--- src/rtl/traffic_control.sv ---
// traffic_control: four-way intersection light controller.
//
// Normal rotation is N -> S -> E -> W -> N, each direction showing green for
// GREEN_CYCLES then yellow for YELLOW_CYCLES; every other direction is red.
// A latched emergency request cuts short a foreign green, lets any yellow
// finish, then holds the requested direction green for EMERG_CYCLES.
//
// Optional feature macro: TRAFFIC_PED_EN
//   defined   : pedestrian button latches a request that is served as an
//               all-red PED_WALK phase after the next yellow completes.
//   undefined : ped_request is ignored and there is no PED_WALK phase.
//
// Ports:
//   clk            single clock, rising edge
//   rst_a          synchronous active-high reset
//   ped_request    pedestrian button, sampled every rising edge
//   emergency_dir  emergency presence, bit0 N, bit1 S, bit2 E, bit3 W
//   n/s/e/w_lights {green,yellow,red}: 100 green, 010 yellow, 001 red
module traffic_control #(
    parameter int GREEN_CYCLES  = 8,
    parameter int YELLOW_CYCLES = 2,
    parameter int PED_CYCLES    = 5,
    parameter int EMERG_CYCLES  = 10
) (
    input  logic       clk,
    input  logic       rst_a,
    input  logic       ped_request,
    input  logic [3:0] emergency_dir,
    output logic [2:0] n_lights,
    output logic [2:0] s_lights,
    output logic [2:0] e_lights,
    output logic [2:0] w_lights
);

    localparam int MAX_GY  = (GREEN_CYCLES > YELLOW_CYCLES) ? GREEN_CYCLES : YELLOW_CYCLES;
    localparam int MAX_PE  = (PED_CYCLES > EMERG_CYCLES) ? PED_CYCLES : EMERG_CYCLES;
    localparam int MAX_CYC = (MAX_GY > MAX_PE) ? MAX_GY : MAX_PE;
    localparam int CNT_W   = $clog2(MAX_CYC + 1);

    localparam logic [2:0] LIGHT_G = 3'b100;
    localparam logic [2:0] LIGHT_Y = 3'b010;
    localparam logic [2:0] LIGHT_R = 3'b001;

    // Green/yellow encodings are {0, dir[1:0], is_yellow} so the direction
    // and colour fall straight out of the state bits.
    typedef enum logic [3:0] {
        N_GREEN  = 4'd0,
        N_YELLOW = 4'd1,
        S_GREEN  = 4'd2,
        S_YELLOW = 4'd3,
        E_GREEN  = 4'd4,
        E_YELLOW = 4'd5,
        W_GREEN  = 4'd6,
        W_YELLOW = 4'd7,
`ifdef TRAFFIC_PED_EN
        PED_WALK = 4'd8,
`endif
        EMERG    = 4'd9
    } state_t;

    state_t           state;
    logic [CNT_W-1:0] cnt;
    logic             emerg_pend;
    logic [1:0]       emerg_idx;    // kept after the latch clears; EMERG decodes it
    logic [1:0]       next_dir;

`ifdef TRAFFIC_PED_EN
    logic             ped_pending;
    logic [1:0]       ped_next;     // direction whose green follows the walk
`else
    logic             ped_unused;
    assign ped_unused = ped_request;
`endif

    function automatic state_t green_of(input logic [1:0] d);
        return state_t'({1'b0, d, 1'b0});
    endfunction

    function automatic state_t yellow_of(input logic [1:0] d);
        return state_t'({1'b0, d, 1'b1});
    endfunction

    // Fixed priority N > S > E > W; lower-priority bits are dropped.
    function automatic logic [1:0] emerg_prio(input logic [3:0] d);
        if (d[0])      return 2'd0;
        else if (d[1]) return 2'd1;
        else if (d[2]) return 2'd2;
        else           return 2'd3;
    endfunction

    assign next_dir = state[2:1] + 2'd1;

    always_ff @(posedge clk) begin
        if (rst_a) begin
            state      <= N_GREEN;
            cnt        <= CNT_W'(GREEN_CYCLES);
            emerg_pend <= 1'b0;
            emerg_idx  <= 2'd0;
`ifdef TRAFFIC_PED_EN
            ped_pending <= 1'b0;
            ped_next    <= 2'd0;
`endif
        end else begin
            if (state != EMERG && !emerg_pend && emergency_dir != 4'd0) begin
                emerg_pend <= 1'b1;
                emerg_idx  <= emerg_prio(emergency_dir);
            end
`ifdef TRAFFIC_PED_EN
            if (state != PED_WALK && ped_request)
                ped_pending <= 1'b1;
`endif
            cnt <= cnt - 1'b1;

            case (state)
                N_GREEN, S_GREEN, E_GREEN, W_GREEN: begin
                    // A same-direction emergency keeps the green lit and
                    // converts it to EMERG without a yellow in between.
                    if (emerg_pend && emerg_idx == state[2:1]) begin
                        state      <= EMERG;
                        cnt        <= CNT_W'(EMERG_CYCLES);
                        emerg_pend <= 1'b0;
                    end else if (emerg_pend || cnt == CNT_W'(1)) begin
                        state <= yellow_of(state[2:1]);
                        cnt   <= CNT_W'(YELLOW_CYCLES);
                    end
                end
                N_YELLOW, S_YELLOW, E_YELLOW, W_YELLOW: begin
                    if (cnt == CNT_W'(1)) begin
                        if (emerg_pend) begin
                            state      <= EMERG;
                            cnt        <= CNT_W'(EMERG_CYCLES);
                            emerg_pend <= 1'b0;
`ifdef TRAFFIC_PED_EN
                        end else if (ped_pending) begin
                            state       <= PED_WALK;
                            cnt         <= CNT_W'(PED_CYCLES);
                            ped_pending <= 1'b0;
                            ped_next    <= next_dir;
`endif
                        end else begin
                            state <= green_of(next_dir);
                            cnt   <= CNT_W'(GREEN_CYCLES);
                        end
                    end
                end
`ifdef TRAFFIC_PED_EN
                PED_WALK: begin
                    if (cnt == CNT_W'(1)) begin
                        if (emerg_pend) begin
                            state      <= EMERG;
                            cnt        <= CNT_W'(EMERG_CYCLES);
                            emerg_pend <= 1'b0;
                        end else begin
                            state <= green_of(ped_next);
                            cnt   <= CNT_W'(GREEN_CYCLES);
                        end
                    end
                end
`endif
                EMERG: begin
                    if (cnt == CNT_W'(1)) begin
                        state <= yellow_of(emerg_idx);
                        cnt   <= CNT_W'(YELLOW_CYCLES);
                    end
                end
                default: begin
                    state <= N_GREEN;
                    cnt   <= CNT_W'(GREEN_CYCLES);
                end
            endcase
        end
    end

    // Light decode: at most one direction is ever selected.
    logic       act_en;
    logic [1:0] act_dir;
    logic [2:0] act_col;

    always_comb begin
        act_en  = 1'b0;
        act_dir = state[2:1];
        act_col = LIGHT_G;
        if (state == EMERG) begin
            act_en  = 1'b1;
            act_dir = emerg_idx;
        end else if (state <= W_YELLOW) begin
            act_en  = 1'b1;
            act_col = state[0] ? LIGHT_Y : LIGHT_G;
        end
        n_lights = (act_en && act_dir == 2'd0) ? act_col : LIGHT_R;
        s_lights = (act_en && act_dir == 2'd1) ? act_col : LIGHT_R;
        e_lights = (act_en && act_dir == 2'd2) ? act_col : LIGHT_R;
        w_lights = (act_en && act_dir == 2'd3) ? act_col : LIGHT_R;
    end

endmodule

--- config.mk ---
export PLATFORM = asap7
export DESIGN_NAME = traffic_control
export DESIGN_NICKNAME = d
export VERILOG_FILES = /design/src/rtl/traffic_control.sv
export SDC_FILE = /design/constraint.sdc
export NUM_CORES = 1
export LEC_CHECK = 0
export BUFFER_PORTS_ARGS = -buffer_cell BUFx3_ASAP7_75t_R
export CORE_MARGIN = 1
export CORE_UTILIZATION = 50
export CORNER = TC
export DETAILED_ROUTE_END_ITERATION = 12
export GPL_TIMING_DRIVEN = 0
export HOLD_SLACK_MARGIN = 15.0
export PLACE_DENSITY = 0.82
export SLEW_MARGIN = 10
export SYNTH_ARGS = -nofsm -noshare
export SYNTH_HDL_FRONTEND = slang
export SYNTH_SLANG_ARGS = --single-unit
export TNS_END_PERCENT = 30
--- constraint.sdc ---
# times in ps, capacitances in fF
create_clock -name clk -period 210 [get_ports clk]
set_clock_uncertainty 10 [all_clocks]
set_input_delay 10.5 -clock clk [delete_from_list [all_inputs] [get_ports clk]]
set_output_delay 10.5 -clock clk [all_outputs]
set_load 1 [all_outputs]
### Word-level counts from Yosys, hierarchy flattened

Cells that the tools add are included.

* bits in registers: 11
* bits in latches: 0
* bits in writable memories: 0
* ROM bits: 0
* input port bits: 7
* output and inout bits: 12
* memories: 0

* $add $sub $neg: 2
* multiply operators: 0
* divide/modulo/power cells: 0
* magnitude comparators: 1
* equality and inequality tests: 18
* shift-type cells: 0
* multiplexer cells: 30
* bitwise gates (word level): 0
* reduce and logical (&&, ||, !) cells: 16

Operators with widths (number)
* 2-to-1 mux 4 bit: 9
* one-hot mux 4 bit (3 select lines): 2
* 2-to-1 mux 3 bit: 7
* equality test 4 x 3 -> 1 bit, second input constant: 4
* equality test 4 x 1 -> 1 bit, second input constant: 2
* equality test 4 x 2 -> 1 bit, second input constant: 2
* 2-to-1 mux 2 bit: 4
* OR reduction 4 bit: 2
* logical AND 1 bit: 7
* 2-to-1 mux 1 bit: 7
* != test 2 bit, second input constant: 3
* AND reduction 3 bit: 2
* equality test 2 bit, second input constant: 2
* equality test 4 bit, second input constant: 1
* less-or-equal comparator 4 x 3 -> 1 bit, second input constant: 1
* logical NOT 4 bit: 1
* != test 4 bit, second input constant: 1
* nonzero test 4 bit: 1
* subtractor 4 x 1 -> 4 bit, second input constant: 1
* != test 3 bit, second input constant: 1
* adder 2 x 1 -> 2 bit, second input constant: 1
* equality test 2 x 1 -> 1 bit, second input constant: 1
* equality test 2 bit: 1
* logical NOT 2 bit: 1
* 3 further kinds: 3

### Depth between registers and ports, before layout

Gate-level depths: netlist of run 1.

* depth in word-level cells: 7
* depth in mapped cells: 5

### Least setup slack after synthesis of run 1

No wires, ideal clock.

* path type: reg2reg
* from: reg cnt[0]
* to: reg cnt[3]
* arrival time: 212.4 ps
* data required time: 193.1 ps
* path slack: -19.3 ps
* cell stages (with the launch flop): 5
* buffers on the path: 0
* clock period less this slack: 229.3 ps
* cells stage by stage: DFFHQNx1 -> AND3x1 -> XNOR2x2 -> AO32x1 -> OR4x1

* word-level cells in the longest chain between the ends: 5
* elaborated cells between the ends (all ways): 8

Ends and longest elaborated chain
* from (decl): RTL line 62 `logic [CNT_W-1:0] cnt;`
* from (signal assigned): RTL line 96 `cnt <= CNT_W'(GREEN_CYCLES);`
* from (signal assigned): RTL line 112 `cnt <= cnt - 1'b1;`
* from (signal assigned): RTL line 120 `cnt <= CNT_W'(EMERG_CYCLES);`
* parallel branches: the longest is 4 deep, another holds subtractor 4 x 1 -> 4 bit
* one-hot mux 4 bit (3 select lines) (*): RTL line 114 `case (state)`

Every way passes the cells marked *.
A chain may end at the register's enable or synchronous reset.

### Worst setup path after layout of run 1

* from: reg state[2]
* to: out w_lights[0]

* word-level cells in the longest chain between the ends: 5
* elaborated cells between the ends (all ways): 10

Ends and longest elaborated chain
* from (decl): RTL line 61 `state_t state;`
* from (signal assigned): RTL line 123 `state <= yellow_of(state[2:1]);`
* from (signal assigned): RTL line 141 `state <= green_of(next_dir);`
* from (signal assigned): RTL line 162 `state <= yellow_of(emerg_idx);`
* less-or-equal comparator 4 x 3 -> 1 bit or equality test 4 bit (tied branches): RTL line 186, 183
* 2-to-1 mux 1 bit or 2-to-1 mux 2 bit (tied branches): RTL line 186, 183
* 2-to-1 mux 1 bit or equality test 2 bit (tied branches): RTL line 183, 193
* logical AND 1 bit: RTL line 193 `w_lights = (act_en && act_dir == 2'd3) ? act_col : LIGHT_R;`
* 2-to-1 mux 3 bit (*): RTL line 193
* to (decl): RTL line 32 `output logic [2:0] w_lights`

Mark *: on every way between the ends. The rest lies on a longest branch, timed or not.

==> flow_metrics.tcl, run 1 <==
set metrics [dict create \
    rsz0062_at_grt "yes" \
    root_buffer "BUFx2" \
    critPathMaxFanout 6 \
    dp_cells 175 \
    seq_area_frac_synth_pct 22.7 \
    period_needed_ps 269 \
    row_count 19 \
    layout_commonest_cell "BUFx3" \
    drt-total-wl_um 342 \
    ios 19 \
    chipHeight_um 7.32 \
    via_per_inst 6.77 \
    cts_tree "done" \
    finalSetupViolCount 22 \
    grt_pass1_vias 1312 \
    ys.flop_type "DFFHQNx1" \
    finalHoldViolations 0 \
    slowest_delay_ps 56 \
    reg2reg_from "state[2]" \
    worstRegToRegCells 6 \
    yosys_warnings 1 \
    clk_path_buf_depth 2 \
    fin_ws_ps -59.0 \
    final_cell_mix "BUFx3, BUFx2, NAND2x1, DFFHQNx1, INVx1" \
    rrSetupSlack_ps -37 \
    clkPwrFrac_pct 6.9 \
    synth_fp_nets 127 \
    period_share_pct 128 \
    p_sw_share_pct 43.3 \
    m4_length_um 44 \
    cts.htree.levels 1 \
    synth-simple-area-share_pct 36.0 \
    synth_xor_area_share_pct 4.64 \
    initial_core_util_pct 52.6 \
    ys_top_cells_by_area "DFFHQNx1, NAND2x1, AND3x1" \
    ys_ff_latch 11 \
    syn2layout_area_growth_pct 34.4 \
    hold_path_depth 5 \
    fin_util_pct 70.6 \
    p_int_uw 346 \
    synth_compound_area_share_pct 29.2 \
    crit_path_top_delay_cell "DFFHQNx1" \
    relSlewSlack_pct 82.0 \
    core_area_sq_um 26.9 \
    cts_inserted_buffers 3 \
    drc 0 \
    place.gp.congestion 0.490 \
    ir_drop_mv 13.3 \
    pwr-share-comb_pct 70.9 \
    cp-start-kind "flip-flop" \
    path_buf_inv 2 \
    routedLengthm2_um 104 \
    synth_fa_ha_area_share_pct 0 \
    grt_max_degree 11 \
    ys_types 32 \
    dp_slack_ps -24.7 \
    antenna_cells 0 \
    synth_top_cell_by_area "DFFHQNx1" \
    clock-sinks 11 \
    status "finished with violations" \
    cts.clk_slew.worst_paths_ps 23 \
    p_leak_uw 0.0183 \
    cp-startpoint "state[2]" \
    grt-ovfl-total 0 \
    async_flop_share_pct 0 \
    rr_endpoint "cnt[3]" \
    cellPowerDensity_nw_per_um2 32100 \
    path_cells "BUFx6f > AND2x4 > AND3x2 > AOI21x1 > OR3x1 > BUFx3" \
    first_iter_violations 64 \
    p_switching_uw 264 \
    drv_cap 0 \
    syn-mean-instance-area_sq_um 0.118 \
    grt_pass1_wl_um 554 \
    finalNetCount 166 \
    fmax_mhz 3720 \
    fin_area_sq_um 19.0 \
    dieArea_sq_um 53.5 \
    seqPwrFrac_pct 22.2 \
    cp.depth 6 \
    synth_comb_area_leader "simple AND/OR/NAND/NOR gates" \
    yosysTopAreaCellShare_pct 22.7 \
    wire_per_inst_um 1.74 \
    num_vias 1326 \
    drv_slew 0 \
    worstPathRequired_ps 190 \
    m3_length_um 179 \
    grt_util_all_layers_pct 8.37 \
    port_buffers 17 \
    setup.worst_path.end "w_lights[0]" \
    cp_top_family "simple AND/OR/NAND/NOR gates" \
    min-delay-path-class "in -> reg" \
    layout.cells.non_filler 196 \
    crit_arrival_ps 249 \
    placed_cell_area_sq_um 16.8 \
    synthCells 120 \
    tightest_slew_ps 57.7 \
    antenna_left 0 \
    worstSkewPairLatency_ps 42 \
    fp.dieW_um 7.32 \
    top_layer_used "M5" \
    drive_above_1_share_pct 48.1 \
    end_kind "output pin" \
    path_class "reg -> out" \
    hpwl_um 238 \
    syn_area_sq_um 14.1 \
    dr.pass1.iters 4 \
    violations "negative setup slack" \
]
==> cell type report <==
type,count,area (sq um)
Tap cell,38,1.11
Clock buffer,4,0.292
Sequential cell,11,3.22
Timing Repair Buffer,34,2.84
Inverter,12,0.598
Fill cell,130,7.89
Multi-Input combinational cell,91,10.1
Buffer,6,0.773
==> worst register-to-register path, delay by kind of cell, from the launching register on <==
kind / cells / stage delay, ps
xor gates and xnor gates: 1 / 28
buffers and inverters: 2 / 46
DFF: 1 / 56
and+or+nand+nor: 2 / 65
AOI/OAI and AO/OA: 1 / 37
==> kinds of logic (layout without fill, tap and decap cells) <==
family / after synthesis / count (layout)
AO/OA/AOI/OAI: 32 / 32
flip-flops: 11 / 11
AND/OR/NAND/NOR: 55 / 55
buffers and inverters: 18 / 56
XOR/XNOR: 4 / 4
==> per-layer routing <==
metal / global-route usage [%] / vias up
M7: 0 / -
M6: 0 / 0
M5: 2.91 / 0
M4: 2.92 / 20
M3: 18.3 / 111
M2: 16.4 / 681
M1: - / 514
==> registers in the layout, indices dropped and copies added, names as in the netlist <==
name        cells
cnt             4
emerg_idx       2
emerg_pend      1
state           4
==> what timing repair did <==
| item | in CTS | in global routing |
|---|---|---|
| hold buffers | 9 | 0 |
| endpoints found under the hold margin | 8 | 0 |
| resized for setup | 9 | 7 |
| endpoints found under the setup margin | 21 | 23 |
| pin swaps | 8 | 3 |
| setup buffers | 4 | 4 |
==> power by group through the flow <==
stage | logic, uW | registers (uW) | clock network, uW
2_1_floorplan | 320 | 133 | 0
3_3_place_gp | 380 | 135 | 0
3_5_place_dp | 384 | 137 | 0
4_1_cts | 407 | 135 | 42.3
5_1_grt | 447 | 137 | 44.2
6_report | 433 | 136 | 41.9
==> synthesized netlist by cell type (2+ instances only) <==
cell type / n
AND2x2: 9
AND3x1: 10
AND4x1: 6
AND5x1: 2
AO21x1: 9
AO32x1: 3
AOI211x1: 3
AOI21x1: 2
BUFx2: 4
DFFHQNx1: 11
INVx1: 12
NAND2x1: 11
NOR2x1: 4
OA211x2: 2
OA21x2: 4
OA31x2: 2
OR3x1: 7
OR4x1: 4
XOR2x2: 2
==> worst min-delay path by stage <==
stage / from / end / slack, ps
6_report: rst_a / emerg_idx[0] / 21
4_1_cts: emergency_dir[3] / emerg_idx[1] / 20
3_5_place_dp: rst_a / emerg_idx[0] / 19
2_1_floorplan: rst_a / emerg_idx[0] / -4
3_3_place_gp: rst_a / emerg_idx[0] / 20
5_1_grt: rst_a / emerg_idx[0] / 22
==> per-stage QoR <==
step	setup TNS, ps	hold slack, ps	total power [uW]
final	-687	20.5	610
after global routing	-804	21.5	628
after CTS	-672	19.9	584
after detailed placement	-279	19.4	521
after global placement	-253	19.6	515
after floorplan	-33.9	-3.81	453
Power figures use the tool's default switching activity.
==> run 2: changes to the inputs <==
--- a/config.mk
+++ b/config.mk
@@ -9,6 +9,7 @@
 export CORE_MARGIN = 1
 export CORE_UTILIZATION = 50
 export CORNER = TC
+export CTS_BUF_LIST = BUFx8_ASAP7_75t_R
 export DETAILED_ROUTE_END_ITERATION = 12
 export GPL_TIMING_DRIVEN = 0
 export HOLD_SLACK_MARGIN = 15.0
==> flow_metrics.tcl, run 2 (synthesis gave the netlist of run 1 again) <==
set metrics [dict create \
    first_iter_violations 48 \
    p_leak_uw 0.0180 \
    antenna_cells 0 \
    placed_cell_area_sq_um 16.8 \
    top_layer_used "M5" \
    reg2reg_from "state[2]" \
    fp.dieW_um 7.32 \
    grt_max_degree 11 \
    fin_area_sq_um 19.0 \
    cts.clk_slew.worst_paths_ps 12 \
    antenna_left 0 \
    final_cell_mix "BUFx3, BUFx2, INVx1" \
    violations "negative setup slack" \
    cts_inserted_buffers 3 \
    status "finished with violations" \
    syn2layout_area_growth_pct 34.2 \
    drive_above_1_share_pct 46.8 \
    m3_length_um 176 \
    tightest_slew_ps 58.0 \
    routedLengthm2_um 105 \
    period_share_pct 127 \
    crit_arrival_ps 246 \
    min-delay-path-class "in -> reg" \
    rrSetupSlack_ps -32 \
    wire_per_inst_um 1.69 \
    multiInputGateArea_sq_um 10.2 \
    cellPowerDensity_nw_per_um2 33400 \
    hpwl_um 238 \
    power_uw 633 \
    period_needed_ps 267 \
    finalSetupViolCount 19 \
    dieArea_sq_um 53.5 \
    cp-start-kind "flip-flop" \
    cts.htree.levels 1 \
    core_area_sq_um 26.9 \
    initial_core_util_pct 52.6 \
    dr.pass1.iters 4 \
    clock-sinks 11 \
    fin_tns_setup_ps -634 \
    via_per_inst 6.62 \
    ios 19 \
    row_count 19 \
    root_buffer "BUFx8" \
    path_class "reg -> out" \
    worstPathRequired_ps 190 \
    end_kind "output pin" \
    grt-ovfl-total 0 \
    hold_start "emergency_dir[3]" \
    ir_drop_mv 14.1 \
    rsz0062_at_grt "yes" \
    num_vias 1284 \
    dp_cells 175 \
    rr_endpoint "cnt[3]" \
    m4_length_um 36 \
    worstRegToRegCells 6 \
    grt_pass1_vias 1262 \
    drt-total-wl_um 327 \
    layout_commonest_cell "BUFx3" \
    nFillCells 126 \
    drc 0 \
    port_buffers 17 \
    relSlewSlack_pct 81.9 \
    grt_pass1_wl_um 544 \
    chipHeight_um 7.32 \
    fin_ws_ps -56.9 \
    worstSkewPairLatency_ps 43 \
    worst_hold_path.endpoint "emerg_idx[0]" \
    clk_path_buf_depth 2 \
    register_area_sq_um 3.22 \
    place.gp.congestion 0.490 \
    drv_slew 0 \
    whs_ps 17.2 \
    hold_path_depth 4 \
    finalHoldViolations 0 \
    critPathMaxFanout 6 \
    finalNetCount 164 \
    grt_util_all_layers_pct 8.16 \
    top_regs "cnt: 4 flops, state: 4 flops, emerg_idx: 2 flops" \
    fmax_mhz 3750 \
    drv_cap 0 \
    cts_tree "done" \
    layout.cells.non_filler 194 \
]
-- run 2: changes by cell type in the layout (fill, tap and decap cells not counted), sizes merged --
cell | previous run | this run
BUF | 44 | 41
INV | 12 | 13
-- run 2: routing by layer --
layer | GRT usage (%) | vias up
M5 | 1.91 | 0
M4 | 3.41 | 14
M7 | 0 | -
M2 | 16.2 | 661
M3 | 17.9 | 99
M1 | - | 510
M6 | 0 | 0
-- run 2: layout make-up --
| type | count | area share [%] |
|---|---|---|
| multi-input combinational | 91 | 53.6 |
| sequential | 11 | 17.0 |
| clock inverter | 1 | 0.231 |
| clock buffer | 3 | 2.77 |
| inverter | 12 | 2.92 |
| buffer | 6 | 3.46 |
| tap | 38 | 5.85 |
| timing repair buffer | 32 | 14.2 |
-- run 2: report_power, final --
group          switching [uW]  internal (uW)
Clock                    24.2           49.2
Sequential               29.3            107
Combinational             209            214
-- run 2: what timing repair did --
item                       4_1_cts  5_1_grt
setup endpoints to repair       21       22
hold endpoints to repair         6        0
setup buffers                    4        3
hold buffers                     8        0
resized for setup               10        3
pin swaps                        9        1
-- run 2: critical path: stages (launching register included) --
cell and delay [ps]:
DFFHQNx1 53, BUFx6f 22, AND2x4 23, AND3x2 34, AOI21x1 19, OR3x1 33
BUFx3 19
-- run 2: how the worst max path moves through the flow --
stage | from | end | slack [ps] | depth (start not counted)
after global placement | state[3] | w_lights[2] | -25 | 6
after detailed placement | state[3] | e_lights[2] | -25 | 6
after global routing | state[2] | w_lights[0] | -61 | 6
after floorplan | cnt[0] | cnt[3] | -12 | 4
final | state[2] | w_lights[0] | -57 | 6
after CTS | state[2] | w_lights[0] | -55 | 6
-- run 2: through the flow --
step | utilization, % | setup slack [ps]
global route | 70.5 | -61.2
detailed placement | 62.7 | -24.7
floorplan | - | -11.9
CTS | 69.2 | -55.2
finish | 70.5 | -56.9
global placement | 62.7 | -24.6
==> run 3: changes to the inputs <==
--- a/config.mk
+++ b/config.mk
@@ -6,14 +6,16 @@
 export NUM_CORES = 1
 export LEC_CHECK = 0
 export BUFFER_PORTS_ARGS = -buffer_cell BUFx3_ASAP7_75t_R
+export CELL_PAD_IN_SITES_DETAIL_PLACEMENT = 0
+export CELL_PAD_IN_SITES_GLOBAL_PLACEMENT = 1
 export CORE_MARGIN = 1
-export CORE_UTILIZATION = 50
+export CORE_UTILIZATION = 40
 export CORNER = TC
 export CTS_BUF_LIST = BUFx8_ASAP7_75t_R
 export DETAILED_ROUTE_END_ITERATION = 12
 export GPL_TIMING_DRIVEN = 0
 export HOLD_SLACK_MARGIN = 15.0
-export PLACE_DENSITY = 0.82
+export PLACE_DENSITY = 0.85
 export SLEW_MARGIN = 10
 export SYNTH_ARGS = -nofsm -noshare
 export SYNTH_HDL_FRONTEND = slang
==> flow_metrics.tcl, run 3 (synthesis gave the netlist of run 1 again) <==
set metrics [dict create \
    status "finished with violations" \
    violations "negative setup slack" \
    drt-total-wl_um 310 \
    drv_slew 0 \
    core_area_sq_um 33.4 \
    grt_pass1_vias 1170 \
    cts_inserted_buffers 3 \
    fmax_mhz 3860 \
    initial_core_util_pct 42.3 \
    clkPwrFrac_pct 11.0 \
    relSlewSlack_pct 80.6 \
    hpwl_um 234 \
    root_buffer "BUFx8" \
    layout_commonest_cell "BUFx3" \
    hold_start "emergency_dir[3]" \
    min-delay-path-class "in -> reg" \
    worst_hold_path.endpoint "emerg_idx[0]" \
    drv_cap 0 \
    rrSetupSlack_ps -34 \
    p_int_uw 389 \
    path_class "reg -> out" \
    cp-start-kind "flip-flop" \
    seqPwrFrac_pct 20.8 \
    cellPowerDensity_nw_per_um2 33500 \
    dr.pass1.iters 2 \
    rsz0062_at_grt "yes" \
    finalNetCount 162 \
    worstSkewPairLatency_ps 43 \
    slowest_delay_ps 51 \
    crit_arrival_ps 238 \
    final_cell_mix "BUFx3, INVx1, DFFHQNx1" \
    layout.cells.non_filler 196 \
    p_leak_uw 0.0187 \
    p_sw_share_pct 40.4 \
    fin_ws_ps -48.8 \
    first_iter_violations 34 \
    port_buffers 17 \
    via_per_inst 6.38 \
    pwr-share-comb_pct 68.2 \
    grt_util_all_layers_pct 6.33 \
    cts.htree.levels 1 \
    ir_drop_mv 18.2 \
    cts_tree "done" \
    finalSetupViolCount 21 \
    placed_cell_area_sq_um 17.0 \
    path_cells "BUFx6f > AND2x4 > AND3x4 > AO21x2 > OR3x1 > BUFx3" \
    fin_area_sq_um 19.5 \
    dieArea_sq_um 63.1 \
    wire_per_inst_um 1.58 \
    place.gp.congestion 0.476 \
    fp.dieW_um 7.94 \
    end_kind "output pin" \
    clock-sinks 11 \
    fin_tns_setup_ps -597 \
    worstPathRequired_ps 190 \
    drc 0 \
    antenna_left 0 \
    rr_endpoint "cnt[3]" \
    p_switching_uw 263 \
    period_share_pct 123 \
    chipHeight_um 7.94 \
    syn2layout_area_growth_pct 37.8 \
    antenna_cells 0 \
    ios 19 \
    grt-ovfl-total 0 \
    reg2reg_from "state[2]" \
    top_regs "cnt: 4 flops, state: 4 flops, emerg_idx: 2 flops" \
    cts.clk_slew.worst_paths_ps 11 \
    critPathMaxFanout 4 \
    num_vias 1250 \
    grt_pass1_wl_um 504 \
    tightest_slew_ps 62.0 \
    grt_max_degree 11 \
    dp_cells 179 \
    worstRegToRegCells 6 \
    drive_above_1_share_pct 45.5 \
    crit_path_top_delay_cell "DFFHQNx1" \
    clk_path_buf_depth 2 \
    period_needed_ps 259 \
    finalHoldViolations 0 \
    hold_path_depth 4 \
    row_count 21 \
]
## run 3: cell count changes in the layout (fill, tap and decap cells not counted), sizes merged
cell	delta
BUF	-2
## run 3: power by group through the flow
stage,registers (uW),logic [uW],clock network [uW]
final,136,444,71.8
after global routing,137,462,74.2
after CTS,135,431,72.7
after detailed placement,136,383,0
after global placement,136,382,0
after floorplan,133,320,0
## run 3: layer usage
metal  part of all wire [%]  GRT usage (%)  vias to the layer above  routed length, um
M1                        -              -                      506                  -
M2                       38           13.5                      660                117
M3                       50           13.6                       74                155
M4                      9.0           1.93                       10                 28
M5                      2.3           1.50                        0                  7
M6                        0              0                        0                  0
M7                        0              0                        -                  0
## run 3: final cells by class
type,count,area [sq um]
inverters,12,0.583
fillers,171,13.9
well taps,42,1.22
flip-flops and latches,11,3.21
clock buffers,3,0.525
multi-input cells,91,10.5
plain buffers,6,0.787
repair buffers,30,2.60
clock inverters,1,0.0437
## run 3: what timing repair did
item | 4_1_cts | 5_1_grt
resized for setup | 20 | 2
hold endpoints to repair | 5 | 0
endpoints found under the setup margin | 21 | 23
setup buffers | 4 | 1
pin swaps | 8 | 5
hold buffers | 8 | 0
## run 3: worst max-delay path by stage
stage	from	slack, ps	to	depth (start not counted)
after global placement	state[3]	-25	e_lights[2]	6
after CTS	state[2]	-50	s_lights[0]	6
final	state[2]	-49	s_lights[0]	6
after global routing	state[3]	-55	s_lights[0]	6
after floorplan	cnt[0]	-12	cnt[3]	4
after detailed placement	state[3]	-25	e_lights[2]	6
## run 3: worst max-delay path: cells and delay by family (launching register included)
family / cells / cell delay, ps
compound gates: 1 / 29
buf+inv: 2 / 41
flops: 1 / 51
simple gates: 3 / 73
## run 3: per-stage QoR
stage	setup WS (ps)	hold WS [ps]	total power (uW)	util (%)
6_report	-48.8	17.4	652	58.3
5_1_grt	-54.7	19.8	674	58.3
4_1_cts	-50.3	17.8	639	57.6
3_5_place_dp	-25.4	19.0	519	50.8
3_3_place_gp	-24.9	19.8	517	50.8
2_1_floorplan	-11.9	-3.81	453	-
